The PDK used here is ASAP7 with modified .lib files: the timing, capacitance and power values were changed, while the .lef, .gds and wire RC files are unchanged. All results below are for the modified .lib, and differ from what the original PDK gives.

## src/rtl/pipe_ctrl_pkg.sv

```systemverilog
// Shared pipeline-control types: FSM state encoding for the stall engine.
package pipe_ctrl_pkg;

  typedef enum logic [1:0] {
    RUN    = 2'd0,
    DRAIN  = 2'd1,
    HALTED = 2'd2
  } pipe_state_e;

endpackage

```

## src/rtl/sat_counter.sv

```systemverilog
// Unsigned saturating event counter with synchronous clear taking priority.
module sat_counter #(
  parameter int unsigned W = 32
) (
  input  logic         clk,
  input  logic         rst_n,
  input  logic         clr,
  input  logic         inc,
  output logic [W-1:0] q
);

  always_ff @(posedge clk or negedge rst_n) begin
    if (!rst_n) begin
      q <= '0;
    end else if (clr) begin
      q <= '0;
    end else if (inc && (q != {W{1'b1}})) begin
      q <= q + W'(1);
    end
  end

endmodule

```

## src/rtl/stall_engine_n.sv

```systemverilog
// Pipeline stall engine: full tracking, hazard-to-stall chain, flush squash,
// drain/halt/resume FSM and saturating stall/bubble counters.
module stall_engine_n
  import pipe_ctrl_pkg::*;
#(
  parameter int unsigned STAGES = 5,
  parameter int unsigned CNT_W  = 32
) (
  input  logic              clk,
  input  logic              rst_n,
  input  logic [STAGES-1:0] haz,
  input  logic [STAGES-1:0] flush,
  input  logic              drain_req,
  input  logic              resume,
  input  logic              cnt_clr,
  output logic [STAGES-1:0] full,
  output logic [STAGES-1:0] stall,
  output logic [STAGES-1:0] ue,
  output logic [1:0]        state,
  output logic              drained,
  output logic [CNT_W-1:0]  stall_cycles,
  output logic [CNT_W-1:0]  bubble_cycles
);

  pipe_state_e       state_q;
  logic [STAGES-1:0] full_q;
  logic [STAGES-1:0] full_d;
  logic [STAGES-1:0] eff;

  assign eff = full_q & ~flush;

  // Stage k stalls if some hazard at j>=k is reachable through an unbroken run of
  // occupied stages; the unrolled form keeps each bit free of feedback on the vector.
  for (genvar g = 0; g < STAGES; g++) begin : g_stall
    logic hold;
    logic run;
    always_comb begin
      hold = 1'b0;
      run  = 1'b1;
      for (int j = g; j < STAGES; j++) begin
        run  = run & eff[j];
        hold = hold | (run & haz[j]);
      end
    end
    assign stall[g] = hold;
  end

  assign ue = eff & ~stall;

  for (genvar g = 0; g < STAGES; g++) begin : g_full
    if (g == 0) begin : g_fetch
      assign full_d[g] = stall[g] | (state_q == RUN);
    end else begin : g_body
      assign full_d[g] = ue[g-1] | stall[g];
    end
  end

  always_ff @(posedge clk or negedge rst_n) begin
    if (!rst_n) begin
      full_q  <= '0;
      state_q <= RUN;
    end else begin
      full_q <= full_d;
      case (state_q)
        RUN:     if (drain_req) state_q <= DRAIN;
        DRAIN:   if (eff == '0) state_q <= HALTED;
        HALTED:  if (resume) state_q <= RUN;
        default: state_q <= RUN;
      endcase
    end
  end

  assign full    = full_q;
  assign state   = state_q;
  assign drained = (state_q == HALTED);

  sat_counter #(
    .W (CNT_W)
  ) u_stall_cnt (
    .clk   (clk),
    .rst_n (rst_n),
    .clr   (cnt_clr),
    .inc   (|stall),
    .q     (stall_cycles)
  );

  sat_counter #(
    .W (CNT_W)
  ) u_bubble_cnt (
    .clk   (clk),
    .rst_n (rst_n),
    .clr   (cnt_clr),
    .inc   ((state_q == RUN) && !full_q[STAGES-1]),
    .q     (bubble_cycles)
  );

endmodule

```

## config.mk

```make
export PLATFORM = asap7
export DESIGN_NAME = stall_engine_n
export DESIGN_NICKNAME = d
export VERILOG_FILES = /design/src/rtl/pipe_ctrl_pkg.sv /design/src/rtl/sat_counter.sv /design/src/rtl/stall_engine_n.sv
export SDC_FILE = /design/constraint.sdc
export NUM_CORES = 1
export LEC_CHECK = 0
export BC_NLDM_LIB_FILES = /design/modified/asap7sc7p5t_AO_RVT_FF_nldm_211120.lib /design/modified/asap7sc7p5t_INVBUF_RVT_FF_nldm_220122.lib /design/modified/asap7sc7p5t_OA_RVT_FF_nldm_211120.lib /design/modified/asap7sc7p5t_SIMPLE_RVT_FF_nldm_211120.lib /design/modified/asap7sc7p5t_SEQ_RVT_FF_nldm_220123.lib
export BUFFER_PORTS_ARGS = -buffer_cell BUFx2_ASAP7_75t_R
export CORE_MARGIN = 2
export CORE_UTILIZATION = 55
export CORNER = BC
export DETAILED_ROUTE_END_ITERATION = 12
export PLACE_DENSITY = 0.9
export SLEW_MARGIN = 20
export SYNTH_ARGS = -nofsm -noshare
export SYNTH_HDL_FRONTEND = slang
export SYNTH_SLANG_ARGS = --single-unit
```

## constraint.sdc

```tcl
# times in ps, capacitances in fF
create_clock -name clk -period 460 [get_ports clk]
set_input_delay 23 -clock clk [delete_from_list [all_inputs] [get_ports clk]]
set_output_delay 23 -clock clk [all_outputs]
set_load 1 [all_outputs]
```

## asap7_excerpts/config.mk

```make
# From asap7/config.mk (excerpt)
# A value set with ?= is a default, which the design's own settings replace.
export DONT_USE_CELLS          = *x1p*_ASAP7* *xp*_ASAP7*
export DONT_USE_CELLS          += SDF* ICG*
export IO_PLACER_H             ?= M4
export IO_PLACER_V             ?= M5
export MIN_ROUTING_LAYER       ?= M2
export MIN_CLK_ROUTING_LAYER   ?= M4
export MAX_ROUTING_LAYER       ?= M7
```

## asap7_excerpts/tech.lef

```lef
# From asap7/lef/asap7_tech_1x_201209.lef (excerpt)
LAYER M1
  TYPE ROUTING ;
  DIRECTION VERTICAL ;
  PITCH 0.036 ;
  WIDTH 0.018 ;
END M1
LAYER M2
  TYPE ROUTING ;
  DIRECTION HORIZONTAL ;
  WIDTH 0.018 ;
  PITCH 0.045 0.036 ;
END M2
LAYER M3
  TYPE ROUTING ;
  DIRECTION VERTICAL ;
  PITCH 0.036 ;
  WIDTH 0.018 ;
END M3
LAYER M4
  TYPE ROUTING ;
  DIRECTION HORIZONTAL ;
  PITCH 0.048 ;
  WIDTH 0.024 ;
END M4
LAYER M5
  TYPE ROUTING ;
  DIRECTION VERTICAL ;
  PITCH 0.048 ;
  WIDTH 0.024 ;
END M5
LAYER M6
  TYPE ROUTING ;
  DIRECTION HORIZONTAL ;
  PITCH 0.064 ;
  WIDTH 0.032 ;
END M6
LAYER M7
  TYPE ROUTING ;
  DIRECTION VERTICAL ;
  PITCH 0.064 ;
  WIDTH 0.032 ;
  TYPE ROUTING ;
  DIRECTION VERTICAL ;
END M7
# From asap7/lef/asap7sc7p5t_28_R_1x_220121a.lef (excerpt)
SITE asap7sc7p5t
  CLASS CORE ;
  SIZE 0.054 BY 0.270 ;
END asap7sc7p5t
```

## asap7_excerpts/setRC.tcl

```tcl
# From asap7/setRC.tcl (excerpt)
# Resistance in kohm and capacitance in fF, per um of wire. Final timing uses extracted values instead.
set_layer_rc -layer M2 -resistance 4.62311E-02 -capacitance 1.84542E-01
set_layer_rc -layer M3 -resistance 3.63251E-02 -capacitance 1.53955E-01
set_layer_rc -layer M4 -resistance 2.03083E-02 -capacitance 1.89434E-01
set_layer_rc -layer M5 -resistance 1.93005E-02 -capacitance 1.71593E-01
set_layer_rc -layer M6 -resistance 1.18619E-02 -capacitance 1.76146E-01
set_layer_rc -layer M7 -resistance 1.25311E-02 -capacitance 1.47030E-01
set_wire_rc -signal -resistance 3.23151E-02 -capacitance 1.73323E-01
set_wire_rc -clock -resistance 5.13971E-02 -capacitance 1.44549E-01
```

## asap7_excerpts/modified/cells.lib

```liberty
/* Modified .lib (not the original ASAP7 values) */
/* An excerpt, not the whole library; the values are the modified ones that the flow read. It holds,
   for a selection of cell families, the type with the most total area after synthesis of run 1.
   Some cells of the worst setup path after layout of run 1 are included. Some of that path's arcs
   have their delay table, with only the index points near the path's slews and loads. Where several
   tables fit an arc's edges, the slowest sets its delay; tables that set no delay on this path are
   left out. Further tables are examples, with their first few index points only. All files have the
   units and conditions of the first. Everything else is left out. */
/* /design/modified/asap7sc7p5t_AO_RVT_FF_nldm_211120.lib (modified) */
library (asap7sc7p5t_AO_RVT_FF_nldm_211120) {
  delay_model : table_lookup;
  capacitive_load_unit (1,ff);
  leakage_power_unit : "1pW";
  time_unit : "1ps";
  voltage_unit : "1V";
  nom_voltage : 0.77;
  lu_table_template (delay_template_7x7_x1) {
    variable_1 : input_net_transition;
    variable_2 : total_output_net_capacitance;
  }
  cell (AOI211x1_ASAP7_75t_R) {
    area : 0.17496;
    leakage_power () {
      value : 62.2533;
    }
    pin (Y) {
      direction : output;
      function : "(!A1 * !B * !C) + (!A2 * !B * !C)";
      max_capacitance : 46.08;
    }
    pin (A1) {
      direction : input;
      capacitance : 0.842508;
    }
    pin (A2) {
      direction : input;
      capacitance : 0.91724;
    }
    pin (B) {
      direction : input;
      capacitance : 0.897067;
    }
    pin (C) {
      direction : input;
      capacitance : 0.974906;
    }
  }
  cell (AOI21x1_ASAP7_75t_R) {
    area : 0.11664;
    pin (Y) {
      direction : output;
      function : "(!A1 * !B) + (!A2 * !B)";
      max_capacitance : 23.04;
      timing () {
        related_pin : "B";
        timing_sense : negative_unate;
        timing_type : combinational;
        when : "(A1 * !A2)";
        cell_rise (delay_template_7x7_x1) {
          index_1 ("10, 20, 40");
          index_2 ("0.36, 0.72");
          values ( \
            "14.7316, 16.5516", \
            "18.5139, 20.9431", \
            "23.6846, 26.8143" \
          );
        }
      }
    }
    pin (A1) {
      direction : input;
      capacitance : 1.14061;
    }
    pin (A2) {
      direction : input;
      capacitance : 1.00259;
    }
    pin (B) {
      direction : input;
      capacitance : 1.14229;
    }
  }
}
/* /design/modified/asap7sc7p5t_INVBUF_RVT_FF_nldm_220122.lib (modified) */
library (asap7sc7p5t_INVBUF_RVT_FF_nldm_211120) {
  lu_table_template (delay_template_7x7_x1) {
    variable_1 : input_net_transition;
    variable_2 : total_output_net_capacitance;
  }
  power_lut_template (power_template_7x7_x1) {
    variable_1 : input_transition_time;
    variable_2 : total_output_net_capacitance;
  }
  cell (BUFx2_ASAP7_75t_R) {
    area : 0.0729;
    leakage_power () {
      value : 73.062;
    }
    pin (Y) {
      direction : output;
      function : "A";
      max_capacitance : 92.16;
      timing () {
        related_pin : "A";
        timing_sense : positive_unate;
        timing_type : combinational;
        cell_rise (delay_template_7x7_x1) {
          index_1 ("5, 10, 20");
          index_2 ("1.44, 2.88, 5.76");
          values ( \
            "13.7313, 16.206, 20.5942", \
            "15.3813, 17.8496, 22.2405", \
            "18.3052, 20.7582, 25.1379" \
          );
        }
      }
    }
    pin (A) {
      direction : input;
      capacitance : 0.536649;
    }
  }
  cell (INVx1_ASAP7_75t_R) {
    area : 0.04374;
    leakage_power () {
      value : 49.9028;
    }
    pin (Y) {
      direction : output;
      function : "!A";
      max_capacitance : 46.08;
      timing () {
        related_pin : "A";
        timing_sense : negative_unate;
        timing_type : combinational;
        cell_rise (delay_template_7x7_x1) {
          index_1 ("5, 10");
          index_2 ("0.72, 1.44");
          values ( \
            "8.2369, 11.3689", \
            "10.5809, 14.0359" \
          );
        }
      }
      internal_power () {
        related_pin : "A";
        rise_power (power_template_7x7_x1) {
          index_1 ("5, 10");
          index_2 ("0.72, 1.44");
          values ( \
            "0.0905461, 0.0932541", \
            "0.0871804, 0.0888102" \
          );
        }
      }
    }
    pin (A) {
      direction : input;
      capacitance : 0.485438;
    }
  }
}
/* /design/modified/asap7sc7p5t_OA_RVT_FF_nldm_211120.lib (modified) */
library (asap7sc7p5t_OA_RVT_FF_nldm_211120) {
  lu_table_template (delay_template_7x7_x1) {
    variable_1 : input_net_transition;
    variable_2 : total_output_net_capacitance;
  }
  cell (OA21x2_ASAP7_75t_R) {
    area : 0.10206;
    leakage_power () {
      value : 134.968;
    }
    pin (Y) {
      direction : output;
      function : "(A1 * B) + (A2 * B)";
      max_capacitance : 92.16;
      timing () {
        related_pin : "A1";
        timing_sense : positive_unate;
        timing_type : combinational;
        cell_rise (delay_template_7x7_x1) {
          index_1 ("5, 10");
          index_2 ("1.44, 2.88, 5.76");
          values ( \
            "23.9858, 27.8666, 34.5142", \
            "26.227, 30.1088, 36.7512" \
          );
        }
      }
    }
    pin (A1) {
      direction : input;
      capacitance : 0.537971;
    }
    pin (A2) {
      direction : input;
      capacitance : 0.564186;
    }
    pin (B) {
      direction : input;
      capacitance : 0.553599;
    }
  }
}
/* /design/modified/asap7sc7p5t_SIMPLE_RVT_FF_nldm_211120.lib (modified) */
library (asap7sc7p5t_SIMPLE_RVT_FF_nldm_250407) {
  lu_table_template (delay_template_7x7) {
    variable_1 : input_net_transition;
    variable_2 : total_output_net_capacitance;
  }
  power_lut_template (power_template_7x7) {
    variable_1 : input_transition_time;
    variable_2 : total_output_net_capacitance;
  }
  cell (AND2x2_ASAP7_75t_R) {
    area : 0.08748;
    cell_leakage_power : 147.137;
    leakage_power () {
      value : 147.137;
    }
    pin (Y) {
      direction : output;
      function : "(A * B)";
      max_capacitance : 92.16;
    }
    pin (A) {
      direction : input;
      capacitance : 0.486353;
    }
    pin (B) {
      direction : input;
      capacitance : 0.496229;
    }
  }
  cell (AND3x1_ASAP7_75t_R) {
    area : 0.08748;
    pin (Y) {
      direction : output;
      function : "(A * B * C)";
      max_capacitance : 46.08;
      timing () {
        related_pin : "B";
        timing_sense : positive_unate;
        timing_type : combinational;
        cell_fall (delay_template_7x7) {
          index_1 ("20, 40");
          index_2 ("2.88, 5.76");
          values ( \
            "32.9043, 43.6606", \
            "38.9226, 49.7821" \
          );
        }
      }
    }
    pin (A) {
      direction : input;
      capacitance : 0.561857;
    }
    pin (B) {
      direction : input;
      capacitance : 0.526704;
    }
    pin (C) {
      direction : input;
      capacitance : 0.555059;
    }
  }
  cell (NAND2x1_ASAP7_75t_R) {
    area : 0.08748;
    cell_leakage_power : 122.678;
    leakage_power () {
      value : 122.678;
    }
    pin (Y) {
      direction : output;
      function : "(!A) + (!B)";
      max_capacitance : 46.08;
      timing () {
        related_pin : "A";
        timing_sense : negative_unate;
        timing_type : combinational;
        cell_rise (delay_template_7x7) {
          index_1 ("5, 10, 20");
          index_2 ("0.72, 1.44, 2.88");
          values ( \
            "12.1753, 15.3188, 21.4294", \
            "14.7485, 17.9109, 24.0631", \
            "19.3021, 23.0647, 29.4595" \
          );
        }
      }
    }
    pin (A) {
      direction : input;
      capacitance : 0.949502;
    }
    pin (B) {
      direction : input;
      capacitance : 0.950884;
    }
  }
  cell (NOR2x1_ASAP7_75t_R) {
    area : 0.08748;
    cell_leakage_power : 55.0475;
    leakage_power () {
      value : 55.0475;
    }
    pin (Y) {
      direction : output;
      function : "(!A * !B)";
      max_capacitance : 46.08;
      timing () {
        related_pin : "A";
        timing_sense : negative_unate;
        timing_type : combinational;
        cell_rise (delay_template_7x7) {
          index_1 ("5, 10, 20");
          index_2 ("0.72, 1.44, 2.88");
          values ( \
            "10.0907, 12.9001, 18.395", \
            "11.9032, 14.8023, 20.3247", \
            "14.2383, 17.6948, 23.8311" \
          );
        }
      }
    }
    pin (A) {
      direction : input;
      capacitance : 0.958707;
    }
    pin (B) {
      direction : input;
      capacitance : 0.971687;
    }
  }
  cell (OR3x1_ASAP7_75t_R) {
    area : 0.08748;
    cell_leakage_power : 77.1751;
    leakage_power () {
      value : 77.1751;
    }
    pin (Y) {
      direction : output;
      function : "(A) + (B) + (C)";
      max_capacitance : 46.08;
    }
    pin (A) {
      direction : input;
      capacitance : 0.607936;
    }
    pin (B) {
      direction : input;
      capacitance : 0.570264;
    }
    pin (C) {
      direction : input;
      capacitance : 0.601029;
    }
  }
  cell (OR4x1_ASAP7_75t_R) {
    area : 0.10206;
    pin (Y) {
      direction : output;
      function : "(A) + (B) + (C) + (D)";
      max_capacitance : 46.08;
      timing () {
        related_pin : "B";
        timing_sense : positive_unate;
        timing_type : combinational;
        cell_fall (delay_template_7x7) {
          index_1 ("20, 40, 80");
          index_2 ("1.44, 2.88, 5.76");
          values ( \
            "30.8823, 35.7736, 44.0187", \
            "35.0022, 39.9676, 48.3243", \
            "41.3875, 46.477, 55.0032" \
          );
        }
      }
    }
    pin (A) {
      direction : input;
      capacitance : 0.610945;
    }
    pin (B) {
      direction : input;
      capacitance : 0.57069;
    }
    pin (C) {
      direction : input;
      capacitance : 0.569471;
    }
    pin (D) {
      direction : input;
      capacitance : 0.586312;
    }
  }
  cell (TIEHIx1_ASAP7_75t_R) {
    area : 0.04374;
    cell_leakage_power : 1.41835;
    leakage_power () {
      value : 1.41835;
    }
    pin (H) {
      direction : output;
      function : "1";
    }
  }
  cell (XNOR2x2_ASAP7_75t_R) {
    area : 0.16038;
    cell_leakage_power : 267.051;
    leakage_power () {
      value : 267.051;
    }
    pin (Y) {
      direction : output;
      function : "(A * B) + (!A * !B)";
      max_capacitance : 92.16;
      timing () {
        related_pin : "A";
        timing_sense : non_unate;
        timing_type : combinational;
        cell_rise (delay_template_7x7) {
          index_1 ("5, 10");
          index_2 ("1.44, 2.88");
          values ( \
            "32.5544, 36.1142", \
            "34.3684, 37.9367" \
          );
        }
      }
      internal_power () {
        related_pin : "B";
        rise_power (power_template_7x7) {
          index_1 ("5, 10, 20");
          index_2 ("1.44, 2.88");
          values ( \
            "0.948132, 0.963095", \
            "0.939075, 0.953142", \
            "0.933584, 0.947933" \
          );
        }
      }
    }
    pin (A) {
      direction : input;
      capacitance : 0.703456;
    }
    pin (B) {
      direction : input;
      capacitance : 0.659321;
    }
  }
}
/* /design/modified/asap7sc7p5t_SEQ_RVT_FF_nldm_220123.lib (modified) */
library (asap7sc7p5t_SEQ_RVT_FF_nldm_220123) {
  lu_table_template (delay_template_7x7) {
    variable_1 : input_net_transition;
    variable_2 : total_output_net_capacitance;
  }
  power_lut_template (passive_power_template_7x1) {
    variable_1 : input_transition_time;
  }
  cell (DFFASRHQNx1_ASAP7_75t_R) {
    area : 0.37908;
    leakage_power () {
      value : 242.152;
    }
    pin (QN) {
      direction : output;
      function : "IQN";
      max_capacitance : 46.08;
      timing () {
        related_pin : "CLK";
        timing_sense : non_unate;
        timing_type : rising_edge;
        cell_fall (delay_template_7x7) {
          index_1 ("20, 40, 80");
          index_2 ("2.88, 5.76");
          values ( \
            "89.4234, 106.277", \
            "96.6642, 113.532", \
            "106.31, 123.17" \
          );
        }
      }
    }
    pin (CLK) {
      direction : input;
      capacitance : 0.407553;
      internal_power () {
        when : "(!D * !RESETN * !SETN * !QN)";
        rise_power (passive_power_template_7x1) {
          index_1 ("5, 10");
          values ( \
            "0.35457, 0.34944" \
          );
        }
      }
    }
    pin (D) {
      direction : input;
      capacitance : 0.504977;
    }
    pin (RESETN) {
      direction : input;
      capacitance : 0.650356;
    }
    pin (SETN) {
      direction : input;
      capacitance : 0.943213;
    }
    ff (IQN,IQNN) {
      clear : "!SETN";
      clocked_on : "CLK";
      next_state : "!D";
      preset : "!RESETN";
    }
  }
}
```

# results with the modified .lib
======== Word-level counts from Yosys, hierarchy flattened ========
Cells that the tools add are included.
storage, ports and cells
  register bits after elaboration ......... 71
  bits in latches ......................... 0
  memory bits (writable) .................. 0
  ROM bits ................................ 0
  input bits .............................. 15
  output and inout bits ................... 82
  logic and storage cells ................. 75
  memories kept ........................... 0
cells by class
  $add $sub $neg .......................... 2
  $mul .................................... 0
  div/mod/pow operators ................... 0
  order comparisons ....................... 0
  equality and inequality tests ........... 7
  shifts and indexed selects .............. 0
  mux-type cells .......................... 8
  bitwise gates (word level) .............. 44
  reduce and logical (&&, ||, !) cells .... 10
operators by type and width
  operator                                                         number
  32-bit two-way mux                                               4
  32-bit by 1-bit adder with 32-bit output, second input constant  2
  32-bit inequality test, second input constant                    2
  1-bit bitwise AND                                                25
  1-bit bitwise OR                                                 15
  5-bit bitwise AND                                                2
  5-bit inverter                                                   2
  2-bit two-way mux                                                3
  2-bit inequality test, second input constant                     3
  2-bit one-hot mux with 3 select lines                            1
  5-bit zero test                                                  1
  5-bit OR reduction                                               1
  2-bit nonzero test                                               2
  1-bit logical AND                                                3
  3-bit AND reduction                                              1
  2-bit by 1-bit == test with 1-bit output, second input constant  1
  2-bit == test, second input constant                             1
  2-bit zero test                                                  1
  1-bit zero test                                                  1

======== Depth between registers and ports, before layout ========
Gate-level depths: netlist of run 1.
  depth in word-level cells ............... 12
  gate-level depth with buffers ........... 9
  mapped depth without buffers ............ 6

======== Hierarchy ========
A second synthesis of run 1 with hierarchy kept.
unflattened totals
  cells, all modules ...................... 512
  area total of the unflattened synthesis .. 68.249 um^2
modules (own cells, without submodules)
  module          times used  cells an instance  area each (um^2)  sequential area each (um^2)
  sat_counter     2           222                30.283            12.131
  stall_engine_n  1           68                 7.684             2.654

======== Worst setup path before layout of run 1 ========
OpenSTA, ideal clock, no wires.
  path kind ............................... register -> register
  start ................................... reg full_q[4] (netlist: full[4])
  end ..................................... reg u_stall_cnt.q[15]
  library setup time ...................... 26.2 ps
  arrival time ............................ 333.3 ps
  required time ........................... 433.8 ps
  setup slack ............................. 100.5 ps
  cell stages (with the launch flop) ...... 8
  buffers on the path ..................... 1
  period minus slack after synthesis ...... 359.5 ps
  cell sequence ........................... DFFASRHQNx1 NOR2x2 AO21x1 AO211x2 AND2x4 BUFx6f AND5x1 OA21x2
on the way
  cells in the longest elaborated chain, start to end .. 7
  elaborated cells between the ends (all ways) .. 17
  those cells by class .................... 14 x bitwise; 3 x reduce/logical
RTL lines
  what                                     RTL line              text
  start: declaration                       stall_engine_n.sv:26  logic [STAGES-1:0] full_q;
  start signal: assignment                 stall_engine_n.sv:63  full_q <= full_d;
  5-bit bitwise AND (*)                    stall_engine_n.sv:30  assign eff = full_q & ~flush;
  1-bit bitwise AND                        stall_engine_n.sv:41  run = run & eff[j];
  1-bit bitwise AND                        stall_engine_n.sv:42  hold = hold | (run & haz[j]);
  1-bit bitwise OR                         stall_engine_n.sv:42
  5-bit OR reduction (*)                   stall_engine_n.sv:83  .inc (|stall),
  1-bit logical AND (*)                    sat_counter.sv:17     end else if (inc && (q != {W{1'b1}})) begin
  2-bit nonzero test (no source line) (*)  --
  end signal: assignment                   sat_counter.sv:18     q <= q + W'(1);
  end: declaration                         sat_counter.sv:9      output logic [W-1:0] q
Every way passes the cells marked *; elsewhere a longest branch is shown, timed or not.
A chain may end at the register's enable or synchronous reset.

======== Worst setup path in the final report of run 1 ========
  start ................................... reg u_stall_cnt.q[0]
  end ..................................... reg u_stall_cnt.q[25]
on the way
  cells in the longest elaborated chain, start to end .. 3
  elaborated cells between the ends (all ways) .. 6
  those cells by class .................... 1 x add/sub; 1 x eq/ne; 2 x mux; 2 x reduce/logical
RTL lines
  what                                                                                RTL line
  32-bit by 1-bit adder with 32-bit output or 32-bit inequality test (tied branches)  sat_counter.sv:18, sat_counter.sv:17
  32-bit two-way mux or 1-bit logical AND (tied branches)                             sat_counter.sv:17
  32-bit two-way mux or 2-bit nonzero test (tied branches)                            --
Parallel ways exist; a longest one is shown, timed or not. The select of a mux whose other input is x is not followed.

======== The excerpt's cells in the synthesized netlist of run 1 ========
cells by type
  library cell      number  area (um^2)
  DFFASRHQNx1       71      26.915
  INVx1             81      3.543
  XNOR2x2           16      2.566
  OR3x1             27      2.362
  OA21x2            23      2.347
  OR4x1             23      2.347
  BUFx2             27      1.968
  AND2x2            22      1.925
  AND3x1            22      1.925
  NOR2x1            21      1.837
  AOI211x1          8       1.400
  AOI21x1           8       0.933
  NAND2x1           9       0.787
  TIEHIx1           1       0.044
  other types (17)  82      9.477
  total             441     60.376

======== Slew, load and delay along the final worst setup path of run 1 ========
Loads are pin plus wire capacitance. Wire resistance can move a delay away from a plain table lookup.
launch
  path kind ............................... register -> register
  launch clock arrival .................... 47.5 ps
arcs
  library cell  timing arc  transitions  input wire delay (ps)  slew at the input (ps)  fanout  load (fF)  arc delay (ps)  output arrival (ps)
  DFFASRHQNx1   CLK->QN     rise->fall   0.0                    24.3                    5       3.64       95.3            142.8
  OR4x1         B->Y        fall->fall   0.2                    54.9                    6       4.58       47.0            190.0
  OR3x1         A->Y        fall->fall   0.4                    32.7                    12      11.22      52.9            243.4
  OR4x1         A->Y        fall->fall   2.2                    66.4                    7       5.89       53.2            298.8
  AND3x1        B->Y        fall->fall   0.3                    38.7                    6       5.32       47.1            346.2
  AO21x1        A2->Y       fall->fall   1.1                    48.3                    1       1.21       43.5            390.8
  AOI21x1       B->Y        fall->rise   0.1                    20.0                    1       0.69       20.8            411.6
end of the path
  arrival time ............................ 411.7 ps
  required time ........................... 485.5 ps
  setup slack ............................. 73.8 ps

# results with the modified .lib
==> flow_summary.yaml, run 1 <==
synthesis:
  synth-simple-area-share_pct: 26.8
  synth_comb_area_leader: "simple AND/OR/NAND/NOR gates"
  synthAdderAreaFrac_pct: 0
  netlist-cell-type-count: 31
  netlist_area_sq_um: 60.4
  synth_xor_area_share_pct: 4.25
  synth_compound_area_share_pct: 14.8
  yosysWarnings: 1
  synth-seq-area-share_pct: 44.6
  synth-seq-cells: 71
  synthCells: 441
  synth_area_per_cell_sq_um: 0.137
drt:
  vias_per_cell: 6.68
  routedWlPerCell_um: 1.94
  drc_errors: 0
  wl_mm: 1.33
  first_pass_iters: 4
  detail-route-antenna-nets: 0
  via_count: 4579
  first_iter_violations: 125
outcome:
  status: "complete, no violations"
clocking:
  cts_tree: "built"
  numCtsBuffers: 9
  hold_buffers: 9
  clk_pin_slew_ps: 27
  cts_setup_buffers: 0
  cts_max_level: 3
  cts.path.max_buffers: 2
  cts-root-buf: "BUFx2"
  clk_latency_ps: 49
  cts-resized-gates: 0
  cts_sinks: 71
sta:
  min_period_ps: 386
  holdWs_ps: 2.16
  worst_slew_pin_slew_ps: 217
  max_slew_margin_pct: 32.2
  rsz0062_at_grt: "no"
  drv_slew: 0
  timing.fmax_mhz: 2590
  fin_setup_tns_ps: 0
  hold_violations: 0
  skew_ps: 4.35
  setup_viol: 0
  fin_crit_sh_pct: 84.0
placement:
  gp_congestion: 0.593
  place_hpwl_mm: 1.00
  io_buffers: 96
global_routing:
  gr-usage-all-layers_pct: 7.68
  grt_start_max_net_pins: 72
  grt_pass1_wl_mm: 2.14
  grt_pass1_vias: 4218
  overflow: 0
run:
  drv_cap: 0
critical_path:
  path_cells: "OR4x1, OR3x1, OR4x1, AND3x1, AO21x1, AOI21x1"
  slowest_stage: "DFFASRHQNx1"
  critPathMaxStageDelay_ps: 95
  cp.arrival_ps: 412
  cp_common_cell: "OR4x1"
  r2r_slack_ps: 74
  crit_fanout: 12
  start_kind: "register"
  worstSetupEndpointType: "register"
  critPathKind: "reg2reg"
  critPathRequiredTime_ps: 486
min_path:
  min_path_type: "in2reg"
layout:
  n_antenna_cell: 0
  final.fill_count: 539
  layout_commonest_cell: "BUFx2"
  syn_to_final_growth_pct: 21.7
  nets: 619
  final_cell_mix: "117 x BUFx2, 81 x INVx1, 71 x DFFASRHQNx1, 71 x TIEHIx1, 27 x OR3x1"
  drive_above_1_share_pct: 36.3
die:
  core-area_sq_um: 107
  die_y_um: 14.5
  ioPinCount: 97
  dieArea_sq_um: 210
  start_util_pct: 56.5
  fp.dieW_um: 14.5
  rows: 38
power:
  p_clk_share_pct: 33.1
  p_leak_nw: 43.8
  power_frac_seq_pct: 42.5
  internal_power_mw: 0.245
  peakVddDrop_v: 0.00205
  p_comb_share_pct: 24.4
  power.density_nw_per_um2: 5320
  switchingPower_mw: 0.146
  switching_share_pct: 37.2
[synth_stat cells]
cell / n / area [sq um]
AND2x2: 22 / 1.92
AND2x4: 1 / 0.146
AND3x1: 22 / 1.92
AND4x1: 6 / 0.612
AND5x1: 2 / 0.233
AO211x2: 1 / 0.233
AO21x1: 15 / 1.31
AO222x2: 1 / 0.175
AOI211x1: 8 / 1.40
AOI21x1: 8 / 0.933
BUFx2: 27 / 1.97
BUFx3: 1 / 0.0875
BUFx6f: 1 / 0.146
DFFASRHQNx1: 71 / 26.9
INVx1: 81 / 3.54
NAND2x1: 9 / 0.787
NAND3x1: 2 / 0.321
NOR2x1: 21 / 1.84
NOR2x2: 1 / 0.146
NOR3x1: 9 / 1.44
OA211x2: 10 / 1.17
OA21x2: 23 / 2.35
OA221x2: 1 / 0.233
OA31x2: 1 / 0.219
OAI21x1: 8 / 0.933
OR2x2: 17 / 1.49
OR3x1: 27 / 2.36
OR4x1: 23 / 2.35
OR5x1: 5 / 0.583
TIEHIx1: 1 / 0.0437
XNOR2x2: 16 / 2.57
[sequential cells by signal, summed over array words and instances, names as in the netlist]
signal,count
full,5
state,2
u_bubble_cnt.q,32
u_stall_cnt.q,32
[final timing paths]
kind                                                     start                        endpoint  cells past startpoint
worst max-delay path              u_stall_cnt.q[0]$_DFFE_PN0P_   u_stall_cnt.q[25]$_DFFE_PN0P_                      6
worst min-delay path                                  flush[0]            state[1]$_DFFE_PN0P_                      4
worst max register to register    u_stall_cnt.q[0]$_DFFE_PN0P_   u_stall_cnt.q[25]$_DFFE_PN0P_                      6
worst min register to register  u_bubble_cnt.q[31]$_DFFE_PN0P_  u_bubble_cnt.q[31]$_DFFE_PN0P_                      1
max in group asynchronous                                rst_n  u_bubble_cnt.q[30]$_DFFE_PN0P_                      3
min in group asynchronous                                rst_n   u_stall_cnt.q[19]$_DFFE_PN0P_                      3
[metrics by stage]
step	utilization, %	power [mW]	setup WS, ps	cells	instance area (sq um)
global placement	66.1	0.263	90.1	657	70.7
floorplan	-	0.242	101	511	63.4
detailed placement	66.1	0.265	82.7	657	70.7
global route	68.7	0.406	65.3	685	73.5
finish	68.7	0.391	73.8	685	73.5
CTS	68.5	0.392	77.8	682	73.2
[routing by layer]
layer	wire, um	track usage, %	share of wire [%]
M7	0	0	0
M3	631	14.8	48
M4	199	4.54	15
M5	43	2.64	3.2
M2	453	15.8	34
M6	0	0	0
[critical path, delay by kind of cell, from the launching register on]
family | cells | cell delay, ps
compound gates | 2 | 64
flops | 1 | 95
simple gates | 4 | 200
[logic make-up (layout without fill, tap and decap cells)]
group / Yosys count / count (layout)
buffers and inverters: 110 / 208
and+or+nand+nor: 167 / 167
xor gates and xnor gates: 16 / 16
DFF: 71 / 71
other: 1 / 71
AOI/OAI and AO/OA: 76 / 76
[power by group through the flow]
stage,logic (mW),clock network (mW),registers [mW]
after global placement,0.0918,0,0.171
after detailed placement,0.0936,0,0.171
after global routing,0.101,0.138,0.167
after CTS,0.0949,0.130,0.166
final,0.0953,0.129,0.166
after floorplan,0.0726,0,0.169
[cell type report]
type	instances	area, sq um	area share [%]
Tap cell	76	2.22	3.02
Clock buffer	14	1.71	2.32
Sequential cell	71	26.9	36.6
Multi-Input combinational cell	259	27.7	37.7
Clock inverter	2	0.175	0.238
Tie cell	71	3.11	4.23
Inverter	81	3.54	4.82
Timing Repair Buffer	111	8.14	11.1
No activity file was read; power rests on OpenSTA's default activity.
==> run 2, diff against run 1 <==
- ABC_AREA: unset -> 1
- CORE_UTILIZATION: 55 -> 53
- PLACE_DENSITY: 0.9 -> 0.89
- clock period: 460 -> 350 ps (I/O delays scaled with it)
# results with the modified .lib
==> flow_summary.yaml, run 2 <==
synthesis:
  synth_area_per_cell_sq_um: 0.128
  netlist.area_leader.share_pct: 34.3
  synth-seq-area-share_pct: 34.3
  synth_area_leader_cell: "DFFASRHQNx1"
  netlist-cell-type-count: 29
  synthCells: 616
  synth_async_sr_flop_share_pct: 100
  netlist_top_cells_count: "92 x INVx1, 78 x NAND2x1, 71 x DFFASRHQNx1"
  synth.most_common_cell: "INVx1"
  synth-seq-cells: 71
  netlist_area_sq_um: 78.6
  yosysWarnings: 1
  synthFlopType: "DFFASRHQNx1"
  synth.area.top_cells: "DFFASRHQNx1 34%, NAND2x1 8.7%, OAI21x1 8.6%, NOR2x1 6.6%, NAND3x1 6.5%"
layout:
  fin_area_sq_um: 96.7
  n_antenna_cell: 0
  nets: 841
  layout_commonest_cell: "BUFx2"
  syn_to_final_growth_pct: 23.1
  drive_above_1_share_pct: 30.7
  final_cell_mix: "104 x BUFx2, 91 x INVx1, 74 x NAND2x1, 71 x DFFASRHQNx1, 71 x TIEHIx1"
  final.fill_count: 720
clocking:
  numCtsBuffers: 9
  cts.path.max_buffers: 2
  clk_latency_ps: 50
  cts-root-buf: "BUFx4"
  cts_tree: "built"
  clk_pin_slew_ps: 18
  cts_sinks: 71
  cts_max_level: 3
sta:
  rsz0062_at_grt: "yes"
  skew_ps: 3.04
  timing.fmax_mhz: 2890
  fin_crit_sh_pct: 98.9
  worst_slew_pin_slew_ps: 214
  max_slew_margin_pct: 33.1
  holdWs_ps: -0.619
  drv_slew: 0
  hold_violations: 1
  min_period_ps: 346
  setup_viol: 0
  fin_ws_ps: 4.01
  fin_setup_tns_ps: 0
drt:
  drc_errors: 0
  first_iter_violations: 145
  wl_mm: 1.75
  vias_per_cell: 6.67
  via_count: 6133
  first_pass_iters: 4
  routedWlPerCell_um: 1.90
  detail-route-antenna-nets: 0
power:
  peakVddDrop_v: 0.00243
  p_leak_nw: 67.7
  power.density_nw_per_um2: 6490
  totalPowerFinal_mw: 0.628
die:
  start_util_pct: 54.7
  rows: 44
  core-area_sq_um: 144
  fp.dieW_um: 16.2
  ioPinCount: 97
  dieArea_sq_um: 262
  die_y_um: 16.2
run:
  drv_cap: 0
placement:
  io_buffers: 96
  gp_congestion: 0.557
  place_hpwl_mm: 1.31
  dpl_cell_area_sq_um: 92.6
  dp_slack_ps: -4.17
outcome:
  status: "complete, but fails checks"
  violations: "negative hold slack"
critical_path:
  r2r-end: "u_stall_cnt.q[14]$_DFFE_PN0P_"
  critPathKind: "reg2reg"
  r2r_start: "full[4]$_DFF_PN0_"
  critPathRequiredTime_ps: 373
  ff2ff_path_depth: 11
  cp-startpoint: "full[4]$_DFF_PN0_"
  cp.arrival_ps: 369
  crit_fanout: 12
  start_kind: "register"
  worstSetupEndpointType: "register"
  r2r_slack_ps: 4
global_routing:
  grt_start_max_net_pins: 72
  gr-usage-all-layers_pct: 7.90
  overflow: 0
  grt_pass1_wl_mm: 2.74
  grt_pass1_vias: 5700
min_path:
  min_path_type: "in2async"
==> run 2: cell count changes in the layout (fill, tap and decap cells not counted), sizes merged, moves of 23 or more <==
| cell | before | now |
|---|---|---|
| NAND2 | 9 | 79 |
| OAI21 | 8 | 58 |
| BUF | 125 | 171 |
| NOR2 | 22 | 62 |
| NAND3 | 2 | 32 |
| XOR2 | 0 | 29 |
| OR4 | 23 | 50 |
| INV | 83 | 108 |
| OA21 | 23 | 0 |
==> run 2: layout make-up <==
| type | count | area, sq um | share of cell area [%] |
|---|---|---|---|
| Multi-Input combinational cell | 409 | 44.3 | 45.8 |
| Sequential cell | 71 | 26.9 | 27.8 |
| Timing Repair Buffer | 160 | 13.2 | 13.6 |
| Inverter | 104 | 5.00 | 5.17 |
| Tie cell | 71 | 3.11 | 3.21 |
| Tap cell | 88 | 2.57 | 2.65 |
| Clock buffer | 11 | 1.24 | 1.28 |
| Clock inverter | 5 | 0.437 | 0.452 |
==> run 2: how the worst max path moves through the flow <==
stage | to | depth (start not counted)
3_5_place_dp | u_stall_cnt.q[0]$_DFFE_PN0P_ | 11
6_report | u_stall_cnt.q[14]$_DFFE_PN0P_ | 11
4_1_cts | u_stall_cnt.q[0]$_DFFE_PN0P_ | 11
5_1_grt | u_stall_cnt.q[15]$_DFFE_PN0P_ | 10
2_1_floorplan | u_bubble_cnt.q[0]$_DFFE_PN0P_ | 10
3_3_place_gp | u_stall_cnt.q[0]$_DFFE_PN0P_ | 11
==> run 2: report_power, final <==
group / switching [mW] / leakage (nW) / internal, mW / total [mW]
clock network: 0.105 / 1.31 / 0.0561 / 0.161
registers: 0.0124 / 9.07 / 0.210 / 0.222
logic: 0.171 / 57.3 / 0.0735 / 0.245
==> run 2: worst max-delay path, cell delays in order, from the launching register on <==
cell	delay [ps]
DFFASRHQNx1	71
BUFx3	21
NOR2x2	16
AOI21x1	34
NOR2x2	19
NOR2x1	17
AOI21x1	23
OAI21x1	34
BUFx3	25
BUFx16f	19
NAND2x1	15
AOI21x1	18
==> run 2: per-layer routing <==
metal / up-vias / GRT usage (%) / routed length [um]
M7: - / 0 / 0
M6: 0 / 0 / 0
M5: 0 / 2.40 / 64
M4: 70 / 2.61 / 214
M3: 426 / 16.5 / 879
M2: 3301 / 16.8 / 588
M1: 2336 / - / -
==> run 2: logic make-up after synthesis <==
kind of cell	count (synthesis)	share of synthesized area, %
AND/OR/NAND/NOR	295	37.7
buffers and inverters	135	9.61
AO/OA/AOI/OAI	84	12.3
flip-flops	71	34.3
XOR/XNOR	30	6.12
other	1	0.0557
==> run 2: stage by stage <==
step                      instances  utilization, %  hold slack [ps]
after floorplan                 686               -            -12.1
after global placement          883            64.4             22.0
after detailed placement        883            64.4             22.9
after CTS                       908            66.1             1.06
after global routing            919            67.3            0.682
final                           919            67.3           -0.619
==> run 2: timing repair <==
item | 4_1_cts | 5_1_grt
resized for setup | 0 | 10
pin swaps | 1 | 6
endpoints found under the setup margin | 4 | 28
setup buffers | 1 | 9
hold endpoints to repair | 75 | 0
cloned | 0 | 2
hold buffers | 8 | 0
